==> config.mk <==
export PLATFORM = ihp-sg13g2
export DESIGN_NAME = pipeline_control_unit
export DESIGN_NICKNAME = d
export VERILOG_FILES = /design/src/rtl/pipeline_ctrl_pkg.sv /design/src/rtl/sram_wait_fsm.sv /design/src/rtl/pipeline_control_unit.sv
export SDC_FILE = /design/constraint.sdc
export NUM_CORES = 1
export LEC_CHECK = 0
export ABC_AREA = 1
export BUFFER_PORTS_ARGS = -buffer_cell sg13g2_buf_2
export CAP_MARGIN = 20
export CORE_AREA = 20 20 104 107
export DETAILED_ROUTE_END_ITERATION = 12
export DIE_AREA = 0 0 124 127
export MAX_ROUTING_LAYER = Metal4
export PLACE_DENSITY = 0.81
export SLEW_MARGIN = 20
export SYNTH_ARGS = -nofsm -noshare
export SYNTH_HDL_FRONTEND = slang
export SYNTH_HIERARCHICAL = 1
export SYNTH_SLANG_ARGS = --single-unit
==> constraint.sdc <==
create_clock -name clk -period 2.17 [get_ports clk]
set_input_delay 0.217 -clock clk [delete_from_list [all_inputs] [get_ports clk]]
set_output_delay 0.217 -clock clk [all_outputs]
set_load 0.01 [all_outputs]
==> src/rtl/pipeline_ctrl_pkg.sv <==
// Shared types and constants for the pipeline control unit.
// Holds the SRAM wait-state encoding and default access latency.
package pipeline_ctrl_pkg;

    typedef enum logic [1:0] {
        IDLE = 2'd0,
        WAIT = 2'd1,
        DONE = 2'd2
    } sram_state_t;

    localparam int DEFAULT_SRAM_LATENCY = 6;

endpackage

==> src/rtl/sram_wait_fsm.sv <==
// SRAM wait-state sequencer: holds MEM for a fixed access latency.
// Raises mem_stall while waiting and pulses mem_ready on completion.
module sram_wait_fsm
    import pipeline_ctrl_pkg::*;
#(
    parameter int SRAM_LATENCY = DEFAULT_SRAM_LATENCY
) (
    input  logic clk,
    input  logic rst,
    input  logic req,
    output logic mem_stall,
    output logic mem_ready
);

    localparam logic [3:0] LOAD = 4'(SRAM_LATENCY - 2);

    sram_state_t state;
    logic [3:0]  cnt;

    // State and wait counter; dropping req mid-wait aborts the access
    always_ff @(posedge clk or posedge rst) begin
        if (rst) begin
            state <= IDLE;
            cnt   <= 4'd0;
        end else begin
            case (state)
                IDLE: begin
                    if (req) begin
                        state <= WAIT;
                        cnt   <= LOAD;
                    end
                end
                WAIT: begin
                    if (!req) begin
                        state <= IDLE;
                    end else if (cnt == 4'd0) begin
                        state <= DONE;
                    end else begin
                        cnt <= cnt - 4'd1;
                    end
                end
                DONE: begin
                    state <= IDLE;
                end
                default: begin
                    state <= IDLE;
                end
            endcase
        end
    end

    // Stall starts in the same cycle the request is first seen
    always_comb begin
        mem_stall = 1'b0;
        mem_ready = 1'b0;
        if (!rst) begin
            mem_stall = (state == WAIT) || ((state == IDLE) && req);
            mem_ready = (state == DONE);
        end
    end

endmodule

==> src/rtl/pipeline_control_unit.sv <==
// Stall/flush sequencer for the 5-stage pipeline.
// Combines SRAM waits, branches and hazards; counts stalls and flushes.
module pipeline_control_unit
    import pipeline_ctrl_pkg::*;
#(
    parameter int SRAM_LATENCY = DEFAULT_SRAM_LATENCY,
    parameter int CNT_W        = 16
) (
    input  logic             clk,
    input  logic             rst,
    input  logic             hazard_detected,
    input  logic             branch_taken,
    input  logic             mem_r_en,
    input  logic             mem_w_en,
    output logic             freeze_pc,
    output logic             freeze_if_id,
    output logic             freeze_id_exe,
    output logic             freeze_exe_mem,
    output logic             flush_if_id,
    output logic             flush_id_exe,
    output logic             flush_mem_wb,
    output logic             mem_ready,
    output logic             mem_stall,
    output logic [CNT_W-1:0] stall_count,
    output logic [CNT_W-1:0] flush_count
);

    logic req;

    assign req = mem_r_en | mem_w_en;

    sram_wait_fsm #(
        .SRAM_LATENCY(SRAM_LATENCY)
    ) u_sram (
        .clk      (clk),
        .rst      (rst),
        .req      (req),
        .mem_stall(mem_stall),
        .mem_ready(mem_ready)
    );

    // Priority: SRAM stall, then branch squash, then hazard bubble
    always_comb begin
        freeze_pc      = 1'b0;
        freeze_if_id   = 1'b0;
        freeze_id_exe  = 1'b0;
        freeze_exe_mem = 1'b0;
        flush_if_id    = 1'b0;
        flush_id_exe   = 1'b0;
        flush_mem_wb   = 1'b0;
        if (rst) begin
            flush_mem_wb = 1'b0;
        end else if (mem_stall) begin
            freeze_pc      = 1'b1;
            freeze_if_id   = 1'b1;
            freeze_id_exe  = 1'b1;
            freeze_exe_mem = 1'b1;
            flush_mem_wb   = 1'b1;
        end else if (branch_taken) begin
            flush_if_id  = 1'b1;
            flush_id_exe = 1'b1;
        end else if (hazard_detected) begin
            freeze_pc    = 1'b1;
            freeze_if_id = 1'b1;
            flush_id_exe = 1'b1;
        end
    end

    // Saturating performance counters
    always_ff @(posedge clk or posedge rst) begin
        if (rst) begin
            stall_count <= '0;
            flush_count <= '0;
        end else begin
            if (freeze_pc && (stall_count != '1)) begin
                stall_count <= stall_count + 1'b1;
            end
            if (flush_if_id && (flush_count != '1)) begin
                flush_count <= flush_count + 1'b1;
            end
        end
    end

endmodule

==> ihp-sg13g2_excerpts/config.mk <==
# From ihp-sg13g2/config.mk (excerpt)
# The design's config.mk overrides what is set with ?=.
export DONT_USE_CELLS += \
sg13g2_lgcp_1 \
sg13g2_sighold \
sg13g2_slgcp_1 \
sg13g2_dfrbp_2
export IO_PLACER_V ?= Metal2
export IO_PLACER_H ?= Metal3
export CORE_MARGIN ?= 17.5
export PLACE_DENSITY ?= 0.65
export MIN_ROUTING_LAYER    ?= Metal2
export MAX_ROUTING_LAYER    ?= Metal5
==> ihp-sg13g2_excerpts/tech.lef <==
# From ihp-sg13g2/lef/sg13g2_tech.lef (excerpt)
LAYER Metal2
  TYPE ROUTING ;
  DIRECTION VERTICAL ;
  PITCH 0.48 ;
  WIDTH 0.20 ;
END Metal2
LAYER Metal3
  TYPE ROUTING ;
  DIRECTION HORIZONTAL ;
  PITCH 0.42 ;
  WIDTH 0.20 ;
END Metal3
LAYER Metal4
  TYPE ROUTING ;
  DIRECTION VERTICAL ;
  PITCH 0.48 ;
  WIDTH 0.20 ;
END Metal4
LAYER Metal5
  TYPE ROUTING ;
  DIRECTION HORIZONTAL ;
  PITCH 0.42 ;
  WIDTH 0.20 ;
END Metal5
# From ihp-sg13g2/lef/sg13g2_stdcell.lef (excerpt)
SITE CoreSite
  CLASS CORE ;
  SIZE 0.48 BY 3.78 ;
END CoreSite
==> ihp-sg13g2_excerpts/setRC.tcl <==
# From ihp-sg13g2/setRC.tcl (excerpt)
# Resistance in kohm and capacitance in pF, per um of wire. Final timing uses extracted values instead.
set_layer_rc -layer Metal2 -resistance 2.53519E-03 -capacitance 1.69121E-04
set_layer_rc -layer Metal3 -resistance 1.54329E-03 -capacitance 1.82832E-04
set_layer_rc -layer Metal4 -resistance 6.31424E-04 -capacitance 1.66454E-04
set_layer_rc -layer Metal5 -resistance 6.84051E-04 -capacitance 8.57431E-05
set_wire_rc -signal -resistance 2.07259E-03 -capacitance 1.73072E-04
set_wire_rc -clock -resistance 2.48603E-03 -capacitance 1.44812E-04
==> ihp-sg13g2_excerpts/cells.lib <==
/* Excerpt of the cell library that the flow read, with its values unchanged. It holds, for a
   selection of cell families, the type with the most total area after synthesis of the first run.
   It also covers part of the worst setup path after synthesis of the first run. Delay tables are
   given for some arcs of that path. Everything else is left out. */
/* ihp-sg13g2/lib/sg13g2_stdcell_typ_1p20V_25C.lib */
library (sg13g2_stdcell_typ_1p20V_25C) {
  delay_model : table_lookup;
  capacitive_load_unit (1,pf);
  leakage_power_unit : "1pW";
  time_unit : "1ns";
  voltage_unit : "1V";
  input_threshold_pct_fall : 50;
  input_threshold_pct_rise : 50;
  nom_temperature : 25;
  nom_voltage : 1.2;
  output_threshold_pct_fall : 50;
  output_threshold_pct_rise : 50;
  slew_lower_threshold_pct_fall : 20;
  slew_lower_threshold_pct_rise : 20;
  slew_upper_threshold_pct_fall : 80;
  slew_upper_threshold_pct_rise : 80;
  operating_conditions (sg13g2_stdcell_typ_1p20V_25C) {
    process : 1;
    temperature : 25;
    voltage : 1.2;
  }
  lu_table_template (TIMING_DELAY_7x7ds1) {
    variable_1 : input_net_transition;
    variable_2 : total_output_net_capacitance;
  }
  cell (sg13g2_dfrbpq_1) {
    area : 48.9888;
    cell_leakage_power : 510.516;
    pin (Q) {
      direction : "output";
      function : "IQ";
      max_capacitance : 0.3;
      timing () {
        related_pin : "CLK";
        timing_sense : non_unate;
        timing_type : rising_edge;
        cell_rise (TIMING_DELAY_7x7ds1) {
          index_1 ("0.0186, 0.0966, 0.174, 0.3294, 0.6408, 1.263, 2.5074");
          index_2 ("0.001, 0.0234, 0.039, 0.0648, 0.108, 0.18, 0.3");
          values ( \
            "0.156312, 0.221556, 0.264872, 0.336742, 0.456284, 0.655461, 0.98727", \
            "0.193883, 0.259702, 0.303134, 0.374646, 0.494267, 0.693571, 1.02603", \
            "0.219552, 0.28525, 0.328671, 0.400172, 0.519756, 0.718981, 1.05283", \
            "0.258003, 0.323679, 0.367198, 0.438686, 0.558207, 0.75734, 1.0894", \
            "0.313349, 0.378983, 0.422406, 0.494019, 0.613563, 0.812697, 1.14462", \
            "0.389671, 0.455303, 0.498808, 0.570266, 0.689911, 0.889149, 1.22102", \
            "0.492522, 0.55849, 0.601935, 0.673454, 0.793027, 0.992345, 1.32417" \
          );
        }
      }
    }
    pin (CLK) {
      direction : "input";
      capacitance : 0.00276968;
      rise_capacitance : 0.00296935;
      fall_capacitance : 0.00253673;
    }
    pin (D) {
      direction : "input";
      capacitance : 0.00141962;
      rise_capacitance : 0.00140953;
      fall_capacitance : 0.00142972;
    }
    pin (RESET_B) {
      direction : "input";
      capacitance : 0.00508666;
      rise_capacitance : 0.00509659;
      fall_capacitance : 0.00507838;
    }
    ff (IQ,IQN) {
      clear : "RESET_B'";
      clocked_on : "CLK";
      next_state : "D";
    }
  }
  cell (sg13g2_nand2_1) {
    area : 7.2576;
    cell_leakage_power : 81.2456;
    pin (Y) {
      direction : "output";
      function : "!(A*B)";
      max_capacitance : 0.3;
    }
    pin (A) {
      direction : "input";
      capacitance : 0.00288593;
      rise_capacitance : 0.00292764;
      fall_capacitance : 0.00284422;
    }
    pin (B) {
      direction : "input";
      capacitance : 0.00297812;
      rise_capacitance : 0.00309603;
      fall_capacitance : 0.0028602;
    }
  }
  cell (sg13g2_nand4_1) {
    area : 10.8864;
    pin (Y) {
      direction : "output";
      function : "!(A*B*C*D)";
      max_capacitance : 0.3;
      timing () {
        related_pin : "A";
        timing_sense : negative_unate;
        timing_type : combinational;
        cell_fall (TIMING_DELAY_7x7ds1) {
          index_1 ("0.0186, 0.0966, 0.174, 0.3294, 0.6408, 1.263, 2.5074");
          index_2 ("0.001, 0.0234, 0.039, 0.0648, 0.108, 0.18, 0.3");
          values ( \
            "0.0571422, 0.23621, 0.358715, 0.560983, 0.899797, 1.46363, 2.40448", \
            "0.0832838, 0.269501, 0.392465, 0.595222, 0.934148, 1.49842, 2.43911", \
            "0.101703, 0.302745, 0.426483, 0.629321, 0.968394, 1.53301, 2.47339", \
            "0.128065, 0.362824, 0.492718, 0.69756, 1.03638, 1.60097, 2.54196", \
            "0.166688, 0.458366, 0.607765, 0.829731, 1.17673, 1.74079, 2.68016", \
            "0.222943, 0.598115, 0.783269, 1.04512, 1.43144, 2.02012, 2.9652", \
            "0.306275, 0.798252, 1.03454, 1.36326, 1.83016, 2.50546, 3.51282" \
          );
        }
      }
    }
    pin (A) {
      direction : "input";
      capacitance : 0.00287103;
      rise_capacitance : 0.00290247;
      fall_capacitance : 0.00283958;
    }
    pin (B) {
      direction : "input";
      capacitance : 0.00301034;
      rise_capacitance : 0.00310698;
      fall_capacitance : 0.00291369;
    }
    pin (C) {
      direction : "input";
      capacitance : 0.00302907;
      rise_capacitance : 0.00313842;
      fall_capacitance : 0.00291972;
    }
    pin (D) {
      direction : "input";
      capacitance : 0.00299934;
      rise_capacitance : 0.00312127;
      fall_capacitance : 0.00287742;
    }
  }
  cell (sg13g2_xnor2_1) {
    area : 14.5152;
    cell_leakage_power : 194.767;
    pin (Y) {
      direction : "output";
      function : "!(A^B)";
      max_capacitance : 0.3;
    }
    pin (A) {
      direction : "input";
      capacitance : 0.00562179;
      rise_capacitance : 0.00565498;
      fall_capacitance : 0.0055886;
    }
    pin (B) {
      direction : "input";
      capacitance : 0.00508831;
      rise_capacitance : 0.00510961;
      fall_capacitance : 0.00506701;
    }
  }
}
Word-level counts from Yosys, hierarchy flattened
Cells that the tools add are included.
{"block": "classes", "addsub": 3, "eq_ne": 8, "n_mux": 22, "bitwise_logic": 1, "reduce_logical": 9}
{"op": "$add 16x1->16 const B", "n": 2}
{"op": "$ne 16x16->1 const B", "n": 2}
{"op": "$mux 1", "n": 14}
{"op": "$mux 4", "n": 3}
{"op": "$pmux 4 s2", "n": 1}
{"op": "$mux 2", "n": 3}
{"op": "$logic_not 4->1", "n": 1}
{"op": "$ne 2x1->1 const B", "n": 2}
{"op": "$pmux 2 s2", "n": 1}
{"op": "$reduce_and 4->1", "n": 1}
{"op": "$sub 4x1->4 const B", "n": 1}
{"op": "$logic_and 1x1->1", "n": 3}
{"op": "$ne 3x3->1 const B", "n": 1}
{"op": "$eq 2x1->1 const B", "n": 1}
{"op": "$eq 2x2->1 const B", "n": 1}
{"op": "$logic_not 2->1", "n": 1}
{"op": "$ne 2x2->1 const B", "n": 1}
{"op": "$reduce_and 2->1", "n": 1}
{"op": "$reduce_bool 2->1", "n": 1}
{"op": "$logic_or 1x1->1", "n": 1}
{"op": "$or 1x1->1", "n": 1}
{"block": "totals", "regBits": 38, "inputBits": 6, "output_inout_bits": 41, "word_cells": 47}

Logic depth before layout (Yosys ltp)
Gate-level depths: netlist of the first run.
{"block": "depth", "depth_word": 7, "ltp_mapped": 11, "mapped_depth_nobuf": 10}

By module
The synthesis of the first run kept the hierarchy.
{"module": "pipeline_control_unit", "n_inst": 1, "cells_per_inst": 206, "area_each_um2": 3164.3, "seq_area_each_um2": 1567.6}
{"module": "sram_wait_fsm", "n_inst": 1, "cells_per_inst": 44, "area_each_um2": 602.4, "seq_area_each_um2": 293.9}

Worst setup path after synthesis of the first run
OpenSTA, ideal clock, no wires.
{"block": "synth_timing", "kind": "flip-flop to flip-flop", "startpoint": "register stall_count[0]", "endpoint": "register stall_count[4]", "arrival_time_ns": 1.610, "t_required_ns": 2.051, "slack_ns": 0.441, "path_stages_with_launch": 12, "n_path_buf": 1, "synth_period_minus_slack_ns": 1.729, "cell_sequence": "dfrbpq_1 > nand2_2 > nor3_2 > nand4_1 > nor3_2 > nand3_1 > nor3_2 > nand3_1 > nand2_2 > buf_8 > nand2_2 > nand2_1"}
{"block": "synth_via", "elab_chain_cells": 2, "elab_cells_between_ends": 3}
{"item": "from (decl)", "line_no": "pipeline_control_unit.sv:24", "text": "output logic [CNT_W-1:0] stall_count,"}
{"item": "from (signal assigned)", "line_no": "pipeline_control_unit.sv:76", "text": "stall_count <= stall_count + 1'b1;"}
{"item": "branches (longest 2 deep; another with $add 16x1->16)"}
Parallel ways; which one is timed is not known.
A chain may end at the register's enable or synchronous reset.

Worst setup path in the final report of the first run
{"block": "layout_timing", "startpoint": "register stall_count[0]", "endpoint": "register stall_count[10]"}
The elaborated chain is that of the path after synthesis.

Use of the excerpt's cells after synthesis of the first run
{"lib_cell": "dfrbpq_1", "n": 38, "total_area_um2": 1861.6}
{"lib_cell": "nand2_1", "n": 47, "total_area_um2": 341.1}
{"lib_cell": "xnor2_1", "n": 15, "total_area_um2": 217.7}
{"lib_cell": "nand4_1", "n": 2, "total_area_um2": 21.8}
{"lib_cell": "other types (20)", "n": 148, "total_area_um2": 1324.5}
{"lib_cell": "total", "n": 250, "total_area_um2": 3766.7}

Cell delays on the worst setup path before layout of the first run
OpenSTA, ideal clock, no wires.
{"block": "synth_path_start", "kind": "flip-flop to flip-flop", "launch_clock_arrival_ns": 0.0000}
{"lib_cell": "dfrbpq_1", "pins": "CLK -> Q", "edges": "rise -> rise", "input_slew_ns": 0.0000, "fanout": 5, "load_pF": 0.0304, "cell_delay_ns": 0.2318, "t_out_ns": 0.2318}
{"lib_cell": "nand2_2", "pins": "A -> Y", "edges": "rise -> fall", "input_slew_ns": 0.1310, "fanout": 3, "load_pF": 0.0136, "cell_delay_ns": 0.0903, "t_out_ns": 0.3221}
{"lib_cell": "nor3_2", "pins": "C -> Y", "edges": "fall -> rise", "input_slew_ns": 0.0701, "fanout": 5, "load_pF": 0.0170, "cell_delay_ns": 0.1355, "t_out_ns": 0.4576}
{"lib_cell": "nand4_1", "pins": "A -> Y", "edges": "rise -> fall", "input_slew_ns": 0.1464, "fanout": 3, "load_pF": 0.0136, "cell_delay_ns": 0.2054, "t_out_ns": 0.6630}
{"lib_cell": "nor3_2", "pins": "C -> Y", "edges": "fall -> rise", "input_slew_ns": 0.1945, "fanout": 4, "load_pF": 0.0141, "cell_delay_ns": 0.1536, "t_out_ns": 0.8167}
{"lib_cell": "nand3_1", "pins": "A -> Y", "edges": "rise -> fall", "input_slew_ns": 0.1457, "fanout": 4, "load_pF": 0.0156, "cell_delay_ns": 0.1835, "t_out_ns": 1.0001}
{"lib_cell": "nor3_2", "pins": "C -> Y", "edges": "fall -> rise", "input_slew_ns": 0.1636, "fanout": 5, "load_pF": 0.0147, "cell_delay_ns": 0.1500, "t_out_ns": 1.1502}
{"lib_cell": "nand3_1", "pins": "A -> Y", "edges": "rise -> fall", "input_slew_ns": 0.1449, "fanout": 5, "load_pF": 0.0166, "cell_delay_ns": 0.1907, "t_out_ns": 1.3409}
{"lib_cell": "nand2_2", "pins": "A -> Y", "edges": "fall -> rise", "input_slew_ns": 0.1712, "fanout": 5, "load_pF": 0.0204, "cell_delay_ns": 0.0960, "t_out_ns": 1.4369}
{"lib_cell": "buf_8", "pins": "A -> X", "edges": "rise -> rise", "input_slew_ns": 0.0777, "fanout": 10, "load_pF": 0.0568, "cell_delay_ns": 0.1066, "t_out_ns": 1.5435}
{"lib_cell": "nand2_2", "pins": "A -> Y", "edges": "rise -> fall", "input_slew_ns": 0.0436, "fanout": 1, "load_pF": 0.0028, "cell_delay_ns": 0.0388, "t_out_ns": 1.5822}
{"lib_cell": "nand2_1", "pins": "A -> Y", "edges": "fall -> rise", "input_slew_ns": 0.0344, "fanout": 1, "load_pF": 0.0014, "cell_delay_ns": 0.0282, "t_out_ns": 1.6105}
{"block": "synth_capture", "arrival_time_ns": 1.6105, "t_required_ns": 2.0512, "slack_ns": 0.4407}

==> metrics.cfg, run 1 <==
[run_status]
status = finished clean

[cts]
htree_num_levels = 3
clock_latency_ns = 0.22
cts_resized = 0
cts_tree = done
clkTransAtPathRegs_ns = 0.04
cts_num_sinks = 38
ctsRootBufferMaster = buf_4
cts_setup_buffers = 0
cts_buffers = 9
holdBufCountCts = 0
cts_buffer_depth = 2

[logic_synthesis]
synthCells = 250
seq_area_frac_synth_pct = 49.42
avgSynthCellArea_sq_um = 15.07
ys.warnings.count = 4
synth_area_leaders = dfrbpq_1 (49%), nand2_1 (9.1%), nand3_1 (6.5%), xnor2_1 (5.8%), o21ai_1 (5.1%)
synth_top_cell_by_area = dfrbpq_1
ys_ff_latch = 38
syn_nets = 256
netlist.area_leader.share_pct = 49.42
netlist_area_sq_um = 3767
synth_cell_types = 24

[worst_setup_path]
crit_required_ns = 2.27
path_cells = nand2_2 -> nor3_2 -> nand4_1 -> nor3_2 -> nand3_1 -> nor3_2 -> nand3_1 -> buf_1 -> buf_1 -> nand3_1 -> nand2_1
worstSetupPathType = reg -> reg
cp_slowest_cell = dfrbpq_1
path_max_fanout = 8
start_kind = flop
worst_setup_path_end_kind = flop
max_stage_delay_ns = 0.25
worst-endpoint-arrival_ns = 2.09

[floorplanning]
coreArea_sq_um = 6946
rows = 22
pin_count = 47
die_h_microns = 127
tap_cells = 0
start_util_pct = 54.23
chipWidth_microns = 124
dieArea_sq_um = 15750

[sta]
finClkSkew_ns = 0.005674
rsz0062_at_grt = no
hold_violations = 0
period_minus_slack_ns = 1.984
setup_tns_ns = 0
tightestPinTransition_ns = 0.2214
drv_slew = 0
relSlewSlack_pct = 91.17
finalSetupViolCount = 0
drv_fanout = 0
fin_crit_sh_pct = 91.44
setup_ws_ns = 0.1858
fmax_mhz = 504.0

[detailed_routing]
ant_nets = 0
wirelength_mm = 6.474
via_per_inst = 5.525
wl_per_cell_microns = 20.36
vias = 1757
drt_iter0_drc = 90
drtPass1Iterations = 4
drc = 0

[finish]
fin_nets = 324
diodes = 0
most-common-layout-cells = nand2_1 (47), buf_2 (47), dfrbpq_1 (38)
fill_cells = 372
final_layout_size_suffix_gt1_share_pct = 24.84
area_growth_syn_to_layout_pct = 16.43
stdcell_area_sq_um = 4385

[power_and_ir_drop]
power_frac_seq_pct = 61.7
clkPwrFrac_pct = 15.9
vdd_ir_drop_max_uv = 3319
power_density_nw_per_um2 = 442.9
p_sw_share_pct = 25.46
power_uw = 1942
p_leak_uw = 0.1806
p_sw_uw = 494.5
p_int_uw = 1448
comb_power_share_pct = 22.5

[place]
placed_area_sq_um = 4208
dp_hpwl_mm = 5.247
dp_slack_ns = 0.1723
place.port_buffers = 46
routabilityCongestion = 0.6304

[grt]
grt_pass1_vias = 1707
grt_antenna_before_repair = 0
grt_use_total_pct = 8.327
grt_first_pass_wirelength_mm = 10.50
grt-ovfl-total = 0
grt_max_degree = 9

[min_path]
min_path_type = reg -> reg

[job]
maxCapViolations = 0

## path summary, 6_finish.rpt
check,startpoint,endpoint,slack [ns],cells past startpoint
worst min register to register,u_sram/state[1],u_sram/state[1],0.28,1
worst max-delay path,stall_count[0],stall_count[10],0.19,11
worst max register to register,stall_count[0],stall_count[10],0.19,11
worst min-delay path,u_sram/state[1],u_sram/state[1],0.28,1
min in group asynchronous,rst,flush_count[15],0.34,2
max in group asynchronous,rst,flush_count[13],1.31,4
## flip-flops by register name, summed over array words and instances, names as in the netlist
signal / count
flush_count: 16
stall_count: 16
u_sram/cnt: 4
u_sram/state: 2
## cells in the mapped netlist, drive strengths merged
master and count:
a21oi 9, and2 1, and3 1, buf 8, dfrbpq 38, inv 29
nand2 63, nand2b 5, nand3 27, nand4 2, nor2 10, nor2b 6
nor3 9, nor4 1, o21ai 21, or2 1, xnor2 15, xor2 4
## area by class of cell
type / count / area, sq um / area share [%]
Clock buffer: 9 / 130.6 / 2.979
Clock inverter: 2 / 10.89 / 0.2482
Sequential cell: 38 / 1862 / 42.45
Multi-Input combinational cell: 175 / 1666 / 37.98
Inverter: 29 / 159.7 / 3.641
Timing Repair Buffer: 65 / 557.0 / 12.70
## logic make-up after synthesis
family,Yosys count,share of synthesized area (%)
AO/OA/AOI/OAI,30,7.225
buffers and inverters,37,6.358
XOR/XNOR,19,7.322
flip-flops,38,49.42
AND/OR/NAND/NOR,126,29.67
## per-layer routing
layer	global-route usage (%)	wire length, microns	share of wire [%]	vias to the layer above
Metal5	-	0	0	-
Metal4	0.09144	299	4.6	0
Metal3	8.337	2570	40	50
Metal2	16.55	3605	56	738
Metal1	-	-	-	969
## stage by stage
step / hold WS [ns] / utilization (%) / instances
detailed placement: 0.2703 / 60.58 / 302
finish: 0.2823 / 63.14 / 318
floorplan: 0.2526 / - / 250
global placement: 0.2698 / 60.58 / 302
global route: 0.2944 / 63.14 / 318
CTS: 0.2761 / 62.62 / 313
## critical path: cells and delay by family (launching register included)
family | cells | cell delay, ns
buffers and inverters | 2 | 0.29
AND/OR/NAND/NOR | 9 | 1.32
flip-flops | 1 | 0.25
## power by group through the flow
stage / Combinational [uW] / Sequential [uW] / Clock [uW]
4_1_cts: 441 / 1200 / 320
2_1_floorplan: 283 / 1210 / 0
5_1_grt: 495 / 1210 / 346
6_report: 436 / 1200 / 309
3_3_place_gp: 423 / 1200 / 0
3_5_place_dp: 438 / 1210 / 0
No activity file was read; power rests on OpenSTA's default activity.
==> inputs of run 2 (changes only) <==
- PLACE_DENSITY: 0.81 -> 0.91
==> run 2 against run 1 <==
  * Sequential cell count unchanged
  * Largest cell class unchanged
  * Via count decreased by 4.3%
  * Power about the same
  * Cell area decreased by 0.83%
  * Critical path depth unchanged
  * First-iteration DRC count unchanged
  * Final cell count decreased by 1.6%
  * Highest routed layer unchanged
  * Setup slack got worse by 0.0048 ns
  * Fmax decreased by 0.24%
  * Core utilization decreased by 0.52 points
  * Sequential power about the same
  * Register-to-register slack about the same
==> metrics.cfg, run 2 (same netlist as run 1, synthesis figures left out) <==
[worst_setup_path]
start_kind = flop
r2r_end = stall_count[4]
worstSetupPathType = reg -> reg
rr_worst_depth = 11  ; unchanged
worst_setup_path_end_kind = flop
worst-endpoint-arrival_ns = 2.10  ; about the same
crit_path_end = stall_count[4]
crit_path_start = stall_count[0]
path_max_fanout = 8  ; unchanged
r2r_setup_slack_ns = 0.18  ; about the same
crit_required_ns = 2.28  ; about the same
r2r_start = stall_count[0]

[power_and_ir_drop]
p_leak_uw = 0.1832  ; +1.4%
power_density_nw_per_um2 = 446.6  ; +0.82%
vdd_ir_drop_max_uv = 4305  ; +30%

[cts]
cts_buffer_depth = 2  ; unchanged
clkTransAtPathRegs_ns = 0.04  ; about the same
ctsRootBufferMaster = buf_4
cts_resized = 0  ; unchanged
cts_num_sinks = 38  ; unchanged
clock_latency_ns = 0.22  ; about the same
holdBufCountCts = 0  ; unchanged
cts_buffers = 9  ; unchanged
htree_num_levels = 3  ; unchanged
cts_setup_buffers = 0  ; unchanged
cts_tree = done

[floorplanning]
start_util_pct = 54.23  ; unchanged
coreArea_sq_um = 6946  ; unchanged
pin_count = 47  ; unchanged
die_h_microns = 127  ; unchanged
dieArea_sq_um = 15750  ; unchanged
rows = 22  ; unchanged
tap_cells = 0  ; unchanged
chipWidth_microns = 124  ; unchanged

[sta]
rsz0062_at_grt = no
fmax_mhz = 502.8  ; -0.24%
fin_crit_sh_pct = 91.66  ; +0.22 points
setup_tns_ns = 0  ; unchanged
tightestPinTransition_ns = 0.2406  ; +0.01924 ns
finalSetupViolCount = 0  ; unchanged
hold_ws_ns = 0.2776  ; -0.004727 ns
period_minus_slack_ns = 1.989  ; +0.004801 ns
relSlewSlack_pct = 90.40  ; -0.77 points
drv_fanout = 0  ; unchanged
hold_violations = 0  ; unchanged
finClkSkew_ns = 0.005050  ; -0.0006242 ns
drv_slew = 0  ; unchanged

[grt]
grt_pass1_vias = 1694  ; -0.76%
grt_first_pass_wirelength_mm = 10.19  ; -3.0%
grt_max_degree = 9  ; unchanged
grt_antenna_before_repair = 0  ; unchanged
grt_use_total_pct = 8.001  ; -0.33 points
grt-ovfl-total = 0  ; unchanged

[detailed_routing]
wl_per_cell_microns = 19.96  ; -2.0%
drtPass1Iterations = 4  ; unchanged
wirelength_mm = 6.247  ; -3.5%
via_per_inst = 5.374  ; -2.7%
drt_iter0_drc = 90  ; unchanged
ant_nets = 0  ; unchanged
drc = 0  ; unchanged
vias = 1682  ; -4.3%

[place]
routabilityCongestion = 0.6265  ; -0.62%
place.port_buffers = 46  ; unchanged
dp_hpwl_mm = 5.009  ; -4.5%

[job]
maxCapViolations = 0  ; unchanged

[finish]
most-common-layout-cells = nand2_1 (47), buf_2 (47), dfrbpq_1 (38)
final_layout_size_suffix_gt1_share_pct = 25.24  ; +0.40 points
area_growth_syn_to_layout_pct = 15.46
top_regs = flush_count: 16 flops, stall_count: 16 flops, u_sram/cnt: 4 flops
fin_nets = 319  ; -1.5%
diodes = 0  ; unchanged

[run_status]
status = finished clean

[min_path]
min_path_type = reg -> reg

-- run 2: stage by stage --
stage,util [%],std cells,setup slack (ns),total power (uW),area (sq um)
6_report,62.62,313,0.1810,1942,4349
5_1_grt,62.62,313,0.001329,2034,4349
4_1_cts,62.62,313,0.1869,1953,4349
3_5_place_dp,60.58,302,0.1980,1643,4208
3_3_place_gp,60.58,302,0.3075,1626,4208
2_1_floorplan,-,250,0.4407,1493,3767
-- run 2: layout make-up --
cell class	instances	area, sq um
Timing Repair Buffer	60	520.7
Clock buffer	9	130.6
Sequential cell	38	1862
Multi-Input combinational cell	175	1666
Clock inverter	2	10.89
Fill cell	367	2596
Inverter	29	159.7
-- run 2: worst min-delay path by stage --
| stage | from | end | slack (ns) | cells after the start |
|---|---|---|---|---|
| floorplan | u_sram/state[1] | u_sram/state[1] | 0.25 | 1 |
| global placement | u_sram/state[1] | u_sram/state[1] | 0.27 | 1 |
| detailed placement | u_sram/state[1] | u_sram/state[1] | 0.27 | 1 |
| CTS | u_sram/state[1] | u_sram/state[1] | 0.28 | 1 |
| global route | u_sram/state[1] | u_sram/state[1] | 0.30 | 1 |
| finish | u_sram/state[1] | u_sram/state[1] | 0.28 | 1 |
-- run 2: worst max-delay path: stages, from the launching register on --
cell	delay (ns)
dfrbpq_1	0.24
nand2_2	0.10
nor3_2	0.15
nand4_1	0.23
nor3_2	0.17
nand3_1	0.22
nor3_2	0.19
nand3_1	0.15
buf_1	0.17
buf_1	0.15
nand3_1	0.06
nand2_1	0.05
-- run 2: routing by layer --
| layer | global-route usage (%) | vias up | routed length (microns) |
|---|---|---|---|
| Metal1 | - | 958 | - |
| Metal2 | 15.33 | 707 | 3541 |
| Metal3 | 8.493 | 17 | 2631 |
| Metal4 | 0 | 0 | 74 |
| Metal5 | - | - | 0 |
-- run 2: power breakdown --
part           total (uW)  switching, uW  internal (uW)
combinational         430            252            178
sequential           1200           82.4           1110
clock                 315            160            155
==> inputs of run 3 (changes only) <==
- GPL_TIMING_DRIVEN: unset -> 0
==> run 3 against run 2 <==
  * Global-route usage up 0.75 points
  * Setup slack worse by 0.016 ns
  * Register-to-register slack worse by 0.02 ns
  * Wire length up 14%
  * Highest routed layer unchanged
  * Largest cell class unchanged
  * Sequential power about the same
  * First-iteration DRC count up 40%
  * Sequential share of layout area down 1.1 points
  * Count of clock-buffer cells in the layout unchanged
  * Critical endpoint is now flush_count[2]
  * Critical path depth up 3
  * Sequential cell count unchanged
  * Core utilization up 1.7 points
  * Non-clock buffer count up 12
==> metrics.cfg, run 3 (same netlist as run 1, synthesis figures left out) <==
[run_status]
status = finished clean

[place]
routabilityCongestion = 0.6264  ; about the same
post-place-cells = 308  ; +2.0%
place.port_buffers = 46  ; unchanged
dp_hpwl_mm = 5.531  ; +10%

[finish]
top_regs = flush_count: 16 flops, stall_count: 16 flops, u_sram/cnt: 4 flops
area_growth_syn_to_layout_pct = 18.55
diodes = 0  ; unchanged
instances_no_fill = 325  ; +3.8%
most-common-layout-cells = buf_2 (54), nand2_1 (47), dfrbpq_1 (38)
layout_commonest_cell = buf_2
regArea_sq_um = 1862  ; unchanged
final_util_pct = 64.29  ; +1.7 points
fin_nets = 331  ; +3.8%
multiInputGateArea_sq_um = 1666  ; unchanged
final_layout_size_suffix_gt1_share_pct = 26.77  ; +1.5 points
fill_cells = 350  ; -4.6%

[worst_setup_path]
crit_top_cell = buf_2
crit_required_ns = 2.26  ; -0.02 ns
worstSetupPathType = reg -> reg
path_cells = nand2_1 -> nor3_2 -> nand4_1 -> buf_2 -> nor3_2 -> nand3_1 -> nor2_1 -> nand3_1 -> nand2_1 -> buf_2 -> buf_2 -> buf_2 -> nand2_1 -> o21ai_1
max_stage_delay_ns = 0.24  ; about the same
worst_setup_path_end_kind = flop
path_max_fanout = 8  ; unchanged
worst-endpoint-arrival_ns = 2.09  ; about the same
cp_slowest_cell = dfrbpq_1
start_kind = flop

[power_and_ir_drop]
vdd_ir_drop_max_uv = 4616  ; +7.2%
power_density_nw_per_um2 = 440.8  ; -1.3%
p_leak_uw = 0.1803  ; -1.6%
power_uw = 1968  ; +1.3%

[detailed_routing]
routedLengthmetal2_mm = 4.040  ; +14%
vias = 1847  ; +9.8%
drtPass1Iterations = 4  ; unchanged
wirelength_mm = 7.103  ; +14%
metal3WireLength_mm = 2.691  ; +2.3%
ant_nets = 0  ; unchanged
drt_iter0_drc = 126  ; +40%
drc = 0  ; unchanged
wl_per_cell_microns = 21.86  ; +9.5%
wl_metal4_microns = 370  ; +400%
via_per_inst = 5.683  ; +5.8%

[sta]
hold_violations = 0  ; unchanged
finClkSkew_ns = 0.003647  ; -0.001402 ns
drv_fanout = 0  ; unchanged
rsz0062_at_grt = no
fmax_mhz = 498.8  ; -0.79%
tightestPinTransition_ns = 0.2476  ; +0.007046 ns
period_minus_slack_ns = 2.005  ; +0.01586 ns
setup_tns_ns = 0  ; unchanged
fin_crit_sh_pct = 92.39  ; +0.73 points
hold_ws_ns = 0.2767  ; -0.0008760 ns
finalSetupViolCount = 0  ; unchanged
relSlewSlack_pct = 90.12  ; -0.28 points
drv_slew = 0  ; unchanged

[cts]
cts_buffers = 9  ; unchanged
holdBufCountCts = 0  ; unchanged
clkTransAtPathRegs_ns = 0.04  ; about the same
cts_tree = done
clock_latency_ns = 0.22  ; about the same
ctsRootBufferMaster = buf_4
cts_num_sinks = 38  ; unchanged
htree_num_levels = 3  ; unchanged
cts_buffer_depth = 2  ; unchanged

[floorplanning]
dieArea_sq_um = 15750  ; unchanged
rows = 22  ; unchanged
tap_cells = 0  ; unchanged
start_util_pct = 54.23  ; unchanged
die_h_microns = 127  ; unchanged
pin_count = 47  ; unchanged
chipWidth_microns = 124  ; unchanged
coreArea_sq_um = 6946  ; unchanged

[grt]
grt_use_total_pct = 8.753  ; +0.75 points
grt_antenna_before_repair = 0  ; unchanged
grt_first_pass_wirelength_mm = 11.02  ; +8.2%
grt_pass1_vias = 1713  ; +1.1%
grt-ovfl-total = 0  ; unchanged
grt_max_degree = 9  ; unchanged

[min_path]
min_path_type = reg -> reg

[job]
maxCapViolations = 0  ; unchanged

## run 3: worst max-delay path, delay by kind of cell (launching register included)
family | cells | cell delay, ns
AO/OA/AOI/OAI | 1 | 0.05
buffers and inverters | 4 | 0.49
flip-flops | 1 | 0.24
AND/OR/NAND/NOR | 9 | 1.09
## run 3: path summary, 6_finish.rpt
path | slack, ns | cells past startpoint | end | startpoint
hold / removal | 0.28 | 1 | u_sram/state[1] | u_sram/state[1]
max in group asynchronous | 1.25 | 5 | flush_count[2] | rst
setup reg to reg | 0.17 | 14 | flush_count[2] | flush_count[0]
setup / recovery | 0.17 | 14 | flush_count[2] | flush_count[0]
hold reg to reg | 0.28 | 1 | u_sram/state[1] | u_sram/state[1]
min in group asynchronous | 0.38 | 3 | stall_count[7] | rst
## run 3: power by group
| group | internal [uW] | total [uW] | switching, uW |
|---|---|---|---|
| Combinational | 187 | 456 | 269 |
| Clock | 155 | 309 | 154 |
| Sequential | 1110 | 1200 | 88.1 |
| Total | 1460 | 1970 | 511 |
## run 3: what timing repair did
action / in CTS / in global routing
endpoints found under the setup margin: 9 / 21
endpoints found under the hold margin: 0 / 0
gates resized for setup: 0 / 4
pin swaps: 2 / 3
setup buffers: 4 / 2
## run 3: final cells by class
cell class | instances | share of cell area, %
buffer | 8 | 1.788
clock buffer | 9 | 2.926
clock inverter | 2 | 0.2438
inverter | 29 | 3.576
multi-input combinational | 175 | 37.30
sequential | 38 | 41.69
timing repair buffer | 64 | 12.47
## run 3: stage by stage
stage	setup slack (ns)	area, sq um
2_1_floorplan	0.4407	3767
3_3_place_gp	0.1374	4184
5_1_grt	0.001903	4465
4_1_cts	0.01879	4443
3_5_place_dp	-0.1123	4271
6_report	0.1651	4465
## run 3: metal layers
metal,global-route usage (%),vias to the layer above,share of wire (%)
Metal4,0,0,5.2
Metal3,8.315,71,38
Metal1,-,984,-
Metal5,-,-,0
Metal2,18.10,792,57
